<file path="config.mk">
export PLATFORM = asap7
export DESIGN_NAME = wino_input_scheduler_flat
export DESIGN_NICKNAME = d
export VERILOG_FILES = /design/src/rtl/wino_pkg.sv /design/src/rtl/wino_input_scheduler_if.sv /design/src/rtl/wino_drain_timer.sv /design/src/rtl/wino_input_scheduler.sv /design/src/flat_wrapper.sv
export SDC_FILE = /design/constraint.sdc
export NUM_CORES = 1
export LEC_CHECK = 0
export BUFFER_PORTS_ARGS = -buffer_cell BUFx3_ASAP7_75t_R
export CORE_MARGIN = 2
export CORE_UTILIZATION = 50
export CORNER = BC
export DETAILED_ROUTE_END_ITERATION = 8
export PLACE_DENSITY = 0.72
export REMOVE_ABC_BUFFERS = 1
export SLEW_MARGIN = 10
export SYNTH_ARGS = -nofsm -noshare
export SYNTH_HDL_FRONTEND = slang
export SYNTH_SLANG_ARGS = --single-unit
</file>
<file path="constraint.sdc">
# times in ps, capacitances in fF
create_clock -name clk -period 738 [get_ports clk]
set_input_delay 73.8 -clock clk [delete_from_list [all_inputs] [get_ports clk]]
set_output_delay 73.8 -clock clk [all_outputs]
set_load 1 [all_outputs]
</file>
<file path="src/rtl/wino_pkg.sv">
// Shared types and constants for the Winograd input/weight schedulers.
package wino_pkg;

  typedef enum logic [2:0] {
    IDLE    = 3'd0,
    PREPARE = 3'd1,
    STREAM  = 3'd2,
    DRAIN   = 3'd3,
    NEXT    = 3'd4,
    DONE    = 3'd5
  } sched_state_t;

  localparam int ID_W_DEF  = 4;
  localparam int BLK_DIM_W = 8;

  // The data controller fetches two blocks per request, so the area must be even and non-trivial.
  function automatic logic geom_ok(input logic [BLK_DIM_W-1:0] w, input logic [BLK_DIM_W-1:0] h);
    logic [15:0] area;
    area = 16'(w) * 16'(h);
    return (area >= 16'd2) && !area[0];
  endfunction

endpackage

</file>
<file path="src/rtl/wino_input_scheduler_if.sv">
// Scheduler <-> Winograd input data controller link: ID/prepare/geometry out, completion/valid back.
interface wino_input_scheduler_if #(
  parameter int ID_W = wino_pkg::ID_W_DEF
) ();
  import wino_pkg::*;

  logic [ID_W-1:0]      input_id_o;
  logic                 input_prepare_o;
  logic [BLK_DIM_W-1:0] block_width_o;
  logic [BLK_DIM_W-1:0] block_height_o;
  logic                 size_type_o;
  logic                 loop_finished_i;
  logic                 data_valid_i;

  modport master (
    output input_id_o, input_prepare_o, block_width_o, block_height_o, size_type_o,
    input  loop_finished_i, data_valid_i
  );

  modport slave (
    input  input_id_o, input_prepare_o, block_width_o, block_height_o, size_type_o,
    output loop_finished_i, data_valid_i
  );
endinterface

</file>
<file path="src/rtl/wino_drain_timer.sv">
// Counts consecutive cycles without data_valid_i while enabled; any valid restarts the count.
// expired_o is combinational and fires in the cycle the count reaches DRAIN_CYCLES.
module wino_drain_timer #(
  parameter int DRAIN_CYCLES = 4
) (
  input  logic clk,
  input  logic reset,
  input  logic en_i,
  input  logic data_valid_i,
  input  logic clr_i,
  output logic expired_o
);
  localparam int            CW   = $clog2(DRAIN_CYCLES + 1);
  localparam logic [CW-1:0] LAST = CW'(DRAIN_CYCLES - 1);

  logic [CW-1:0] cnt_q, cnt_d;

  always_comb begin
    cnt_d = cnt_q;
    if (clr_i) begin
      cnt_d = '0;
    end else if (en_i) begin
      if (data_valid_i)       cnt_d = '0;
      else if (cnt_q <= LAST) cnt_d = cnt_q + CW'(1);
    end
  end

  assign expired_o = en_i && !data_valid_i && (cnt_q >= LAST);

  always_ff @(posedge clk or posedge reset) begin
    if (reset) cnt_q <= '0;
    else       cnt_q <= cnt_d;
  end
endmodule

</file>
<file path="src/rtl/wino_input_scheduler.sv">
// Walks input IDs 0..last_id through the Winograd input data controller: prepare, stream, drain, advance.
// Optional WINO_SCHED_PERF_EN adds a run_cycles_o busy-cycle counter.
module wino_input_scheduler
  import wino_pkg::*;
#(
  parameter int DRAIN_CYCLES = 4,
  parameter int ID_W         = ID_W_DEF
) (
  input  logic                 clk,
  input  logic                 reset,
  input  logic                 start_i,
  input  logic                 abort_i,
  input  logic [ID_W-1:0]      last_id_i,
  input  logic [BLK_DIM_W-1:0] block_width_i,
  input  logic [BLK_DIM_W-1:0] block_height_i,
  input  logic                 size_type_i,
  wino_input_scheduler_if.master dc,
  output logic                 busy_o,
  output logic                 done_o,
  output logic                 cfg_err_o,
  output logic [15:0]          tile_pairs_o
`ifdef WINO_SCHED_PERF_EN
  ,
  output logic [31:0]          run_cycles_o
`endif
);
  localparam logic [2:0] ST_IDLE    = IDLE;
  localparam logic [2:0] ST_PREPARE = PREPARE;
  localparam logic [2:0] ST_STREAM  = STREAM;
  localparam logic [2:0] ST_DRAIN   = DRAIN;
  localparam logic [2:0] ST_NEXT    = NEXT;
  localparam logic [2:0] ST_DONE    = DONE;

  logic [2:0]           state_q, state_d;
  logic [ID_W-1:0]      id_q, id_d, last_q, last_d;
  logic [BLK_DIM_W-1:0] bw_q, bw_d, bh_q, bh_d;
  logic                 st_q, st_d;
  logic [15:0]          tp_q, tp_d;
  logic                 prep_q, busy_q, done_q, cfg_err_q, cfg_err_d;
  logic                 start_ok, drain_clr, drain_exp;

  assign start_ok = (state_q == ST_IDLE) && start_i && geom_ok(block_width_i, block_height_i);

  wino_drain_timer #(.DRAIN_CYCLES(DRAIN_CYCLES)) u_drain (
    .clk          (clk),
    .reset        (reset),
    .en_i         (state_q == ST_DRAIN),
    .data_valid_i (dc.data_valid_i),
    .clr_i        (drain_clr),
    .expired_o    (drain_exp)
  );

  always_comb begin
    state_d   = state_q;
    id_d      = id_q;
    last_d    = last_q;
    bw_d      = bw_q;
    bh_d      = bh_q;
    st_d      = st_q;
    tp_d      = tp_q;
    cfg_err_d = 1'b0;
    drain_clr = 1'b0;
    if (busy_q && dc.data_valid_i && (tp_q != 16'hFFFF)) tp_d = tp_q + 16'd1;
    case (state_q)
      ST_IDLE: begin
        if (start_ok) begin
          last_d  = last_id_i;
          bw_d    = block_width_i;
          bh_d    = block_height_i;
          st_d    = size_type_i;
          id_d    = '0;
          tp_d    = '0;
          state_d = ST_PREPARE;
        end else if (start_i) begin
          cfg_err_d = 1'b1;
        end
      end
      ST_PREPARE: state_d = ST_STREAM;
      ST_STREAM: begin
        if (dc.loop_finished_i) begin
          state_d   = ST_DRAIN;
          drain_clr = 1'b1;
        end
      end
      ST_DRAIN: if (drain_exp) state_d = ST_NEXT;
      ST_NEXT: begin
        if (id_q == last_q) begin
          state_d = ST_DONE;
        end else begin
          id_d    = id_q + ID_W'(1);
          state_d = ST_PREPARE;
        end
      end
      ST_DONE: state_d = ST_IDLE;
      default: state_d = ST_IDLE;
    endcase
    // Abort overrides every other transition; registered outputs follow state_d, so no prepare/done.
    if (abort_i && (state_q != ST_IDLE)) state_d = ST_IDLE;
  end

  always_ff @(posedge clk or posedge reset) begin
    if (reset) begin
      state_q   <= ST_IDLE;
      id_q      <= '0;
      last_q    <= '0;
      bw_q      <= '0;
      bh_q      <= '0;
      st_q      <= 1'b0;
      tp_q      <= '0;
      prep_q    <= 1'b0;
      busy_q    <= 1'b0;
      done_q    <= 1'b0;
      cfg_err_q <= 1'b0;
    end else begin
      state_q   <= state_d;
      id_q      <= id_d;
      last_q    <= last_d;
      bw_q      <= bw_d;
      bh_q      <= bh_d;
      st_q      <= st_d;
      tp_q      <= tp_d;
      prep_q    <= (state_d == ST_PREPARE);
      busy_q    <= (state_d != ST_IDLE);
      done_q    <= (state_d == ST_DONE);
      cfg_err_q <= cfg_err_d;
    end
  end

  assign dc.input_id_o      = id_q;
  assign dc.input_prepare_o = prep_q;
  assign dc.block_width_o   = bw_q;
  assign dc.block_height_o  = bh_q;
  assign dc.size_type_o     = st_q;
  assign busy_o             = busy_q;
  assign done_o             = done_q;
  assign cfg_err_o          = cfg_err_q;
  assign tile_pairs_o       = tp_q;

`ifdef WINO_SCHED_PERF_EN
  logic [31:0] run_q;

  always_ff @(posedge clk or posedge reset) begin
    if (reset)         run_q <= '0;
    else if (start_ok) run_q <= '0;
    else if (busy_q)   run_q <= run_q + 32'd1;
  end

  assign run_cycles_o = run_q;
`endif
endmodule
</file>
<file path="src/flat_wrapper.sv">
// flat-port wrapper written by rule: the top's interface ports become plain ports
module wino_input_scheduler_flat import wino_pkg::*;
#(
  parameter int DRAIN_CYCLES = 4,
  parameter int ID_W         = ID_W_DEF
)
  (clk, reset, start_i, abort_i, last_id_i, block_width_i, block_height_i, size_type_i, busy_o, done_o, cfg_err_o, tile_pairs_o, dc_input_id_o, dc_input_prepare_o, dc_block_width_o, dc_block_height_o, dc_size_type_o, dc_loop_finished_i, dc_data_valid_i);
  wino_input_scheduler_if #(.ID_W(ID_W)) dc_i ();
  input  logic clk;
  input  logic reset;
  input  logic start_i;
  input  logic abort_i;
  input  logic [ID_W-1:0] last_id_i;
  input  logic [BLK_DIM_W-1:0] block_width_i;
  input  logic [BLK_DIM_W-1:0] block_height_i;
  input  logic size_type_i;
  output logic busy_o;
  output logic done_o;
  output logic cfg_err_o;
  output logic [15:0] tile_pairs_o;
  output wire logic [$bits(dc_i.input_id_o)-1:0] dc_input_id_o;
  output wire logic [$bits(dc_i.input_prepare_o)-1:0] dc_input_prepare_o;
  output wire logic [$bits(dc_i.block_width_o)-1:0] dc_block_width_o;
  output wire logic [$bits(dc_i.block_height_o)-1:0] dc_block_height_o;
  output wire logic [$bits(dc_i.size_type_o)-1:0] dc_size_type_o;
  input wire logic [$bits(dc_i.loop_finished_i)-1:0] dc_loop_finished_i;
  input wire logic [$bits(dc_i.data_valid_i)-1:0] dc_data_valid_i;
  assign dc_input_id_o = dc_i.input_id_o;
  assign dc_input_prepare_o = dc_i.input_prepare_o;
  assign dc_block_width_o = dc_i.block_width_o;
  assign dc_block_height_o = dc_i.block_height_o;
  assign dc_size_type_o = dc_i.size_type_o;
  assign dc_i.loop_finished_i = dc_loop_finished_i;
  assign dc_i.data_valid_i = dc_data_valid_i;
  wino_input_scheduler #(.DRAIN_CYCLES(DRAIN_CYCLES), .ID_W(ID_W)) u_core (.clk(clk), .reset(reset), .start_i(start_i), .abort_i(abort_i), .last_id_i(last_id_i), .block_width_i(block_width_i), .block_height_i(block_height_i), .size_type_i(size_type_i), .dc(dc_i), .busy_o(busy_o), .done_o(done_o), .cfg_err_o(cfg_err_o), .tile_pairs_o(tile_pairs_o));
endmodule
</file>
==> results of run 1 <==
-- worst reg2reg max path, delay by kind of cell (launching register included) --
family / cells / stage delay, ps
and+or+nand+nor: 4 / 227
DFF: 1 / 58
-- cell families (layout without fill, tap and decap cells) --
family / Yosys count / count (layout)
and+or+nand+nor: 174 / 174
buffers and inverters: 123 / 173
AOI/OAI and AO/OA: 109 / 109
DFF: 51 / 51
xor gates and xnor gates: 50 / 50
adders and majority gates: 42 / 42
other: 1 / 51
-- per-layer routing --
metal | GRT usage [%] | routed length [um]
M7 | 0 | 0
M6 | 0 | 0
M5 | 1.992 | 44
M4 | 1.470 | 132
M3 | 15.03 | 729
M2 | 14.59 | 475
-- registers in the layout (all words and copies together), names as in the netlist --
name                       count
u_core.busy_o                  1
u_core.cfg_err_o               1
u_core.dc.block_height_o       8
u_core.dc.block_width_o        8
u_core.dc.input_id_o           4
u_core.dc.input_prepare_o      1
u_core.dc.size_type_o          1
u_core.done_o                  1
u_core.last_q                  4
u_core.state_q                 3
u_core.tile_pairs_o           16
u_core.u_drain.cnt_q           3
-- stage by stage --
step	area, um^2	hold slack (ps)	utilization [%]
2_1_floorplan	70.39	40.04	-
3_3_place_gp	78.94	42.18	57.76
3_5_place_dp	78.94	42.34	57.76
5_1_grt	79.99	36.76	58.52
4_1_cts	79.99	37.84	58.52
6_report	79.99	38.35	58.52
-- power breakdown --
part	switching (mW)	internal, mW
registers	0.0246	0.136
logic	0.195	0.239
clock network	0.0393	0.0202
-- cell usage in the layout (no fill, tap or decap), types with 2 or more instances in the layout --
master and n:
AND2x2 65, AND3x1 8, AND3x4 10, AND4x1 6, AO21x1 41, AO221x1 6, AO22x1 4, AO32x1 2
AOI211x1 3, AOI21x1 5, BUFx3 69, BUFx4 5, DFFASRHQNx1 51, FAx1 31, INVx1 96, MAJx2 11
NAND2x1 35, NOR2x1 17, OA211x2 4, OA21x2 30, OA22x2 3, OAI21x1 7, OR2x2 6, OR3x1 14
OR4x1 7, OR5x1 2, TIEHIx1 51, XNOR2x1 4, XNOR2x2 39, XOR2x2 7
-- layout make-up --
class	count	area (um^2)
Timing Repair Buffer	69	6.036
Sequential cell	51	19.33
Clock buffer	5	0.5103
Multi-Input combinational cell	375	44.63
Tap cell	86	2.508
Fill cell	728	56.69
Tie cell	51	2.231
Inverter	96	4.199
Clock inverter	3	0.5395
-- how the worst min path moves through the flow --
stage                                                 start                                 to  slack [ps]  cells after the start
after floorplan           u_core.tile_pairs_o[15]$_DFF_PP0_  u_core.tile_pairs_o[15]$_DFF_PP0_          40                      1
after global placement    u_core.tile_pairs_o[15]$_DFF_PP0_  u_core.tile_pairs_o[15]$_DFF_PP0_          42                      1
after detailed placement  u_core.tile_pairs_o[15]$_DFF_PP0_  u_core.tile_pairs_o[15]$_DFF_PP0_          42                      1
after CTS                                       size_type_i  u_core.dc.size_type_o$_DFFE_PP0P_          38                      2
after global routing                            size_type_i  u_core.dc.size_type_o$_DFFE_PP0P_          37                      2
final                                           size_type_i  u_core.dc.size_type_o$_DFFE_PP0P_          38                      2
==> metrics.yaml, run 1 <==
outcome: "complete, no violations"
viasPerCell: 6.584
syn_inst: 550
post-dp-hpwl_um: 1111
synth_fa_ha_area_share_pct: 11.02
synth_commonest_cells: "96 x INVx1, 65 x AND2x2, 51 x DFFASRHQNx1"
synth_top_cell_area_share_pct: 27.43
grtUsageTotal_pct: 6.845
fin_tns_setup_ps: 0
ys.flop_type: "DFFASRHQNx1"
ys_types: 40
ir_drop_uv: 2646
cpLargestDelayFamily: "simple AND/OR/NAND/NOR gates"
worst-path-buf-inv: 2
yosysMostFrequentCell: "INVx1"
vias: 4846
grt_pass1_wl_um: 2273
cts-hold-fix-buffers: 0
p_leak_nw: 48.42
synth_compound_area_share_pct: 16.90
cts.path.max_buffers: 2
rsz0062_at_grt: "false"
avgSynthCellArea_um2: 0.1282
ant_nets: 0
synth.area.top_cells: "DFFASRHQNx1 27%, FAx1 9.0%, XNOR2x2 8.9%, AND2x2 8.1%, INVx1 6.0%"
grt_max_degree: 52
fin_ws_ps: 83.91
yosysWarnings: 1
grt_overflow: 0
firstDrtPassIters: 3
cp_num_cells: 19
finalCritPeriodShare_pct: 88.63
syn_to_final_growth_pct: 13.46
synth_comb_area_leader: "simple AND/OR/NAND/NOR gates"
startpoint: "block_width_i[0]"
cp.required_ps: 769
layout.cells.non_filler: 736
fp.dieW_um: 15.87
fin_nets: 707
cp_cell_sequence: "BUFx3 > AND4x1 > FAx1 > XNOR2x2 > FAx1 > AND3x1 > NAND2x1 > AND2x2 > FAx1 > INVx1 > FAx1 > XNOR2x1 > XNOR2x2 > OR4x1 > OR5x1 > AO211x2 > OA31x2 > NAND2x2 > AND3x4"
routedWlPerCell_um: 1.876
dp_cells: 728
cts.sinks: 51
finalCriticalPeriod_ps: 654.1
ys_seq_area_share_pct: 27.43
htree_num_levels: 2
cts_setup_buffers: 0
rows: 43
cts_resized: 0
fin_worst_skew_ps: 5.064
path_class: "primary input to register"
dieHeight_um: 15.87
synthArstFlopShare_pct: 100.0
start_util_pct: 51.58
route.detailed.drc: 0
dp_slack_ps: 38.91
routed_wl_um: 1381
reg2reg_depth: 4
tritoncts: "done"
max_clock_freq_mhz: 1529
critical-path-max-stage-delay_ps: 77
max_slew_margin_pct: 51.34
p_per_area_mw_per_mm2: 8182
crit_end: "u_core.tile_pairs_o[2]$_DFF_PP0_"
r2r_end: "u_core.tile_pairs_o[2]$_DFF_PP0_"
power.total_mw: 0.6544
hold_viol_final: 0
drv_slew: 0
worst-path-max-fanout: 42
setup_viol: 0
dieArea_um2: 252.0
cp-start-kind: "primary input"
synth-seq-cells: 51
worst-r2r-setup-slack_ps: 438
post_synth_xor_area_fraction_pct: 11.46
tightest_slew_ps: 155.7
root_buffer: "BUFx4"
cap_violations: 0
clk_pin_slew_ps: 25
worstPathArrival_ps: 685
core-area_um2: 136.7
gp_congestion: 0.5474
diodes: 0
clock_latency_ps: 47
layout-drive-gt1-share_pct: 39.23
grt_pass1_vias: 4686
end_kind: "register"
cts_buffers: 5
worstHoldPathType: "primary input to register"
io_pins: 68
synthSimpleGateAreaFrac_pct: 23.93
crit_top_cell: "FAx1"
synth_top_cell_by_area: "DFFASRHQNx1"
io_buffers: 67
drtIter0Drc: 120
worstReg2RegStart: "u_core.state_q[0]$_DFF_PP0_"
cp_slowest_cell: "NAND2x2"
synth.cell_area_um2: 70.49
Power figures use the tool's default switching activity.
==> run 2, diff against run 1 <==
ABC_AREA = 1   (was default)
==> run 2 against run 1 <==
Synthesized cell count is 15% higher. Count of clock-buffer cells in the layout up 1. Critical path depth up 8. Register-to-register slack improved by 18 ps. First-iteration DRC count rose by 6.7%. Non-clock buffer count unchanged. Via count rose by 7.1%. Global-route usage is 0.15 points lower. Fmax up 6.1%. Synthesized area rose by 7.0%. Critical endpoint is now u_core.last_q[3]$_DFFE_PP0P_.
==> metrics.yaml, run 2 <==
power.total_mw: 0.6668  # was 0.6544 mW
synth.area.top_cells: "DFFASRHQNx1 26%, NOR2x1 9.2%, FAx1 8.4%, NAND2x1 8.0%, INVx1 7.5%"  # was DFFASRHQNx1 27%, FAx1 9.0%, XNOR2x2 8.9%, AND2x2 8.1%, INVx1 6.0%
fin_tns_setup_ps: 0  # unchanged
finalCriticalPeriod_ps: 616.2  # was 654.1 ps
layout_common_cells: "129 x INVx1, 79 x NOR2x1, 69 x NAND2x1, 68 x BUFx3"  # was 96 x INVx1, 69 x BUFx3, 65 x AND2x2, 51 x DFFASRHQNx1, 51 x TIEHIx1
htree_num_levels: 2  # unchanged
syn_inst: 631  # was 550
viasPerCell: 6.311  # was 6.584
drv_slew: 0  # unchanged
hold_viol_final: 0  # unchanged
synth_top_cell_by_area: "DFFASRHQNx1"  # unchanged
synth-seq-cells: 51  # unchanged
tightest_slew_ps: 122.5  # was 155.7 ps
setup_viol: 0  # unchanged
switching_power_mw: 0.3017  # was 0.2589 mW
cts.path.max_buffers: 2  # unchanged
placed_cell_area_um2: 84.05  # was 78.94 um^2
vias: 5188  # was 4846
grt_pass1_wl_um: 2371  # was 2273 um
rsz0062_at_grt: "false"  # unchanged
firstDrtPassIters: 4  # was 3
p_leak_nw: 49.18  # was 48.42 nW
largest_reg_flops: 16  # unchanged
ys_seq_area_share_pct: 25.62  # was 27.43%
cts_resized: 0  # unchanged
worstPathArrival_ps: 648  # was 685 ps
hold-worst-slack_ps: 39.02  # was 38.35 ps
gp_congestion: 0.5452  # was 0.5474
p_per_area_mw_per_mm2: 7854  # was 8182 mW/mm^2
final_common_cell: "INVx1"  # unchanged
drtIter0Drc: 128  # was 120
p_clk_share_pct: 9.1  # about the same
path_class: "primary input to register"  # unchanged
layout.cells.non_filler: 822  # was 736
cp.required_ps: 769  # about the same
start_util_pct: 52.04  # was 51.58%
ir_drop_uv: 2077  # was 2646 uV
worstHoldPathType: "primary input to register"  # unchanged
cts-hold-fix-buffers: 0  # unchanged
comb_power_share_pct: 68.5  # was 66.3%
fin_area_um2: 84.90  # was 79.99 um^2
swShare_pct: 45.25  # was 39.57%
yosysMostFrequentCell: "INVx1"  # unchanged
cap_violations: 0  # unchanged
avgSynthCellArea_um2: 0.1196  # was 0.1282 um^2
route.detailed.drc: 0  # unchanged
dp_slack_ps: 80.44  # was 38.91 ps
routedWlPerCell_um: 1.740  # was 1.876 um
dieHeight_um: 16.28  # was 15.87 um
cts.sinks: 51  # unchanged
dp_cells: 815  # was 728
cp-start-kind: "primary input"  # unchanged
worst-r2r-setup-slack_ps: 456  # was 438 ps
root_buffer: "BUFx4"  # unchanged
max_clock_freq_mhz: 1623  # was 1529 MHz
cts_setup_buffers: 0  # unchanged
dieArea_um2: 265.2  # was 252.0 um^2
intPower_mw: 0.3650  # was 0.3954 mW
ys.flop_type: "DFFASRHQNx1"  # unchanged
cp_slowest_cell: "FAx1"  # was NAND2x2
fin_nets: 792  # was 707
io_buffers: 67  # unchanged
synth.cell_area_um2: 75.45  # was 70.49 um^2
p_seq_share_pct: 22.4  # was 24.6%
max_slew_margin_pct: 61.72  # was 51.34%
synth_top_cell_area_share_pct: 25.62  # was 27.43%
worst-path-max-fanout: 25  # was 42
syn_to_final_growth_pct: 12.52  # was 13.46%
clk_pin_slew_ps: 21  # was 25 ps
core-area_um2: 145.0  # was 136.7 um^2
grt_pass1_vias: 5016  # was 4686
finalCritPeriodShare_pct: 83.50  # was 88.63%
grt_overflow: 0  # unchanged
tritoncts: "done"  # unchanged
grtUsageTotal_pct: 6.695  # was 6.845%
yosysWarnings: 1  # unchanged
grt_max_degree: 52  # unchanged
layout-drive-gt1-share_pct: 26.57  # was 39.23%
diodes: 0  # unchanged
fillers: 810  # was 728
synthArstFlopShare_pct: 100.0  # unchanged
rows: 44  # was 43
clock_latency_ps: 45  # was 47 ps
fin_worst_skew_ps: 3.717  # was 5.064 ps
io_pins: 68  # unchanged
routed_wl_um: 1430  # was 1381 um
post-dp-hpwl_um: 1213  # was 1111 um
ys_types: 34  # was 40
cts_buffers: 5  # unchanged
fp.dieW_um: 16.28  # was 15.87 um
critical-path-max-stage-delay_ps: 52  # was 77 ps
outcome: "complete, no violations"  # unchanged
fin_util_pct: 58.56  # was 58.52%
fin_ws_ps: 121.8  # was 83.91 ps
ant_nets: 0  # unchanged
end_kind: "register"  # unchanged
synth_commonest_cells: "129 x INVx1, 79 x NOR2x1, 69 x NAND2x1"  # was 96 x INVx1, 65 x AND2x2, 51 x DFFASRHQNx1
run 2: cell count changes in the layout (fill, tap and decap cells not counted), sizes merged, moves of 12 or more:
cell   change
AND2      -16
AO21      -12
AOI21     +12
INV       +32
NAND2     +36
NOR2      +64
OA21      -22
OAI21     +21
OR3       -14
XNOR2     -31
XOR2      +26
run 2: cell type report:
type | count | area [um^2] | area share [%]
multi-input cells | 427 | 48.19 | 56.76
flip-flops and latches | 51 | 19.33 | 22.77
repair buffers | 69 | 6.094 | 7.178
inverters | 129 | 5.642 | 6.646
well taps | 88 | 2.566 | 3.022
tie cells | 51 | 2.231 | 2.628
clock buffers | 6 | 0.7436 | 0.8758
clock inverters | 1 | 0.1021 | 0.1202
run 2: power by group through the flow:
stage / combinational [mW] / sequential [mW] / clock (mW)
final: 0.457 / 0.149 / 0.0604
after global routing: 0.480 / 0.151 / 0.0641
after CTS: 0.462 / 0.150 / 0.0610
after detailed placement: 0.461 / 0.152 / 0
after global placement: 0.454 / 0.152 / 0
after floorplan: 0.385 / 0.149 / 0
run 2: kinds of logic after synthesis:
| kind of cell | after synthesis | share of synthesized area, % |
|---|---|---|
| AND/OR/NAND/NOR | 256 | 32.00 |
| XOR/XNOR | 45 | 9.565 |
| AO/OA/AOI/OAI | 92 | 13.39 |
| flip-flops | 51 | 25.62 |
| adder cells (fa/ha/maj) | 34 | 8.908 |
| other | 1 | 0.05797 |
| buffers and inverters | 152 | 10.45 |
run 2: final timing paths:
path,start,endpoint,depth (start not counted)
min in group asynchronous,reset,u_core.dc.input_id_o[3]$_DFFE_PP0P_,3
hold reg to reg,u_core.u_drain.cnt_q[1]$_DFFE_PP0P_,u_core.u_drain.cnt_q[1]$_DFFE_PP0P_,1
hold / removal,size_type_i,u_core.dc.size_type_o$_DFFE_PP0P_,2
setup reg to reg,u_core.tile_pairs_o[1]$_DFF_PP0_,u_core.tile_pairs_o[14]$_DFF_PP0_,11
setup / recovery,block_height_i[3],u_core.last_q[3]$_DFFE_PP0P_,27
max in group asynchronous,reset,u_core.tile_pairs_o[5]$_DFF_PP0_,3
run 2: per-layer routing:
metal / global-route usage [%] / vias to the layer above / wire (um)
M5: 1.670 / 0 / 51
M4: 1.603 / 35 / 101
M6: 0 / 0 / 0
M1: - / 2008 / -
M7: 0 / - / 0
M2: 14.89 / 2918 / 566
M3: 14.09 / 227 / 710
run 2: worst max-delay path, delay by kind of cell:
kind | cells | cell delay, ps
compound gates | 5 | 72
xor+xnor | 1 | 34
fa+ha+maj | 4 | 170
buf+inv | 4 | 79
simple gates | 13 | 203
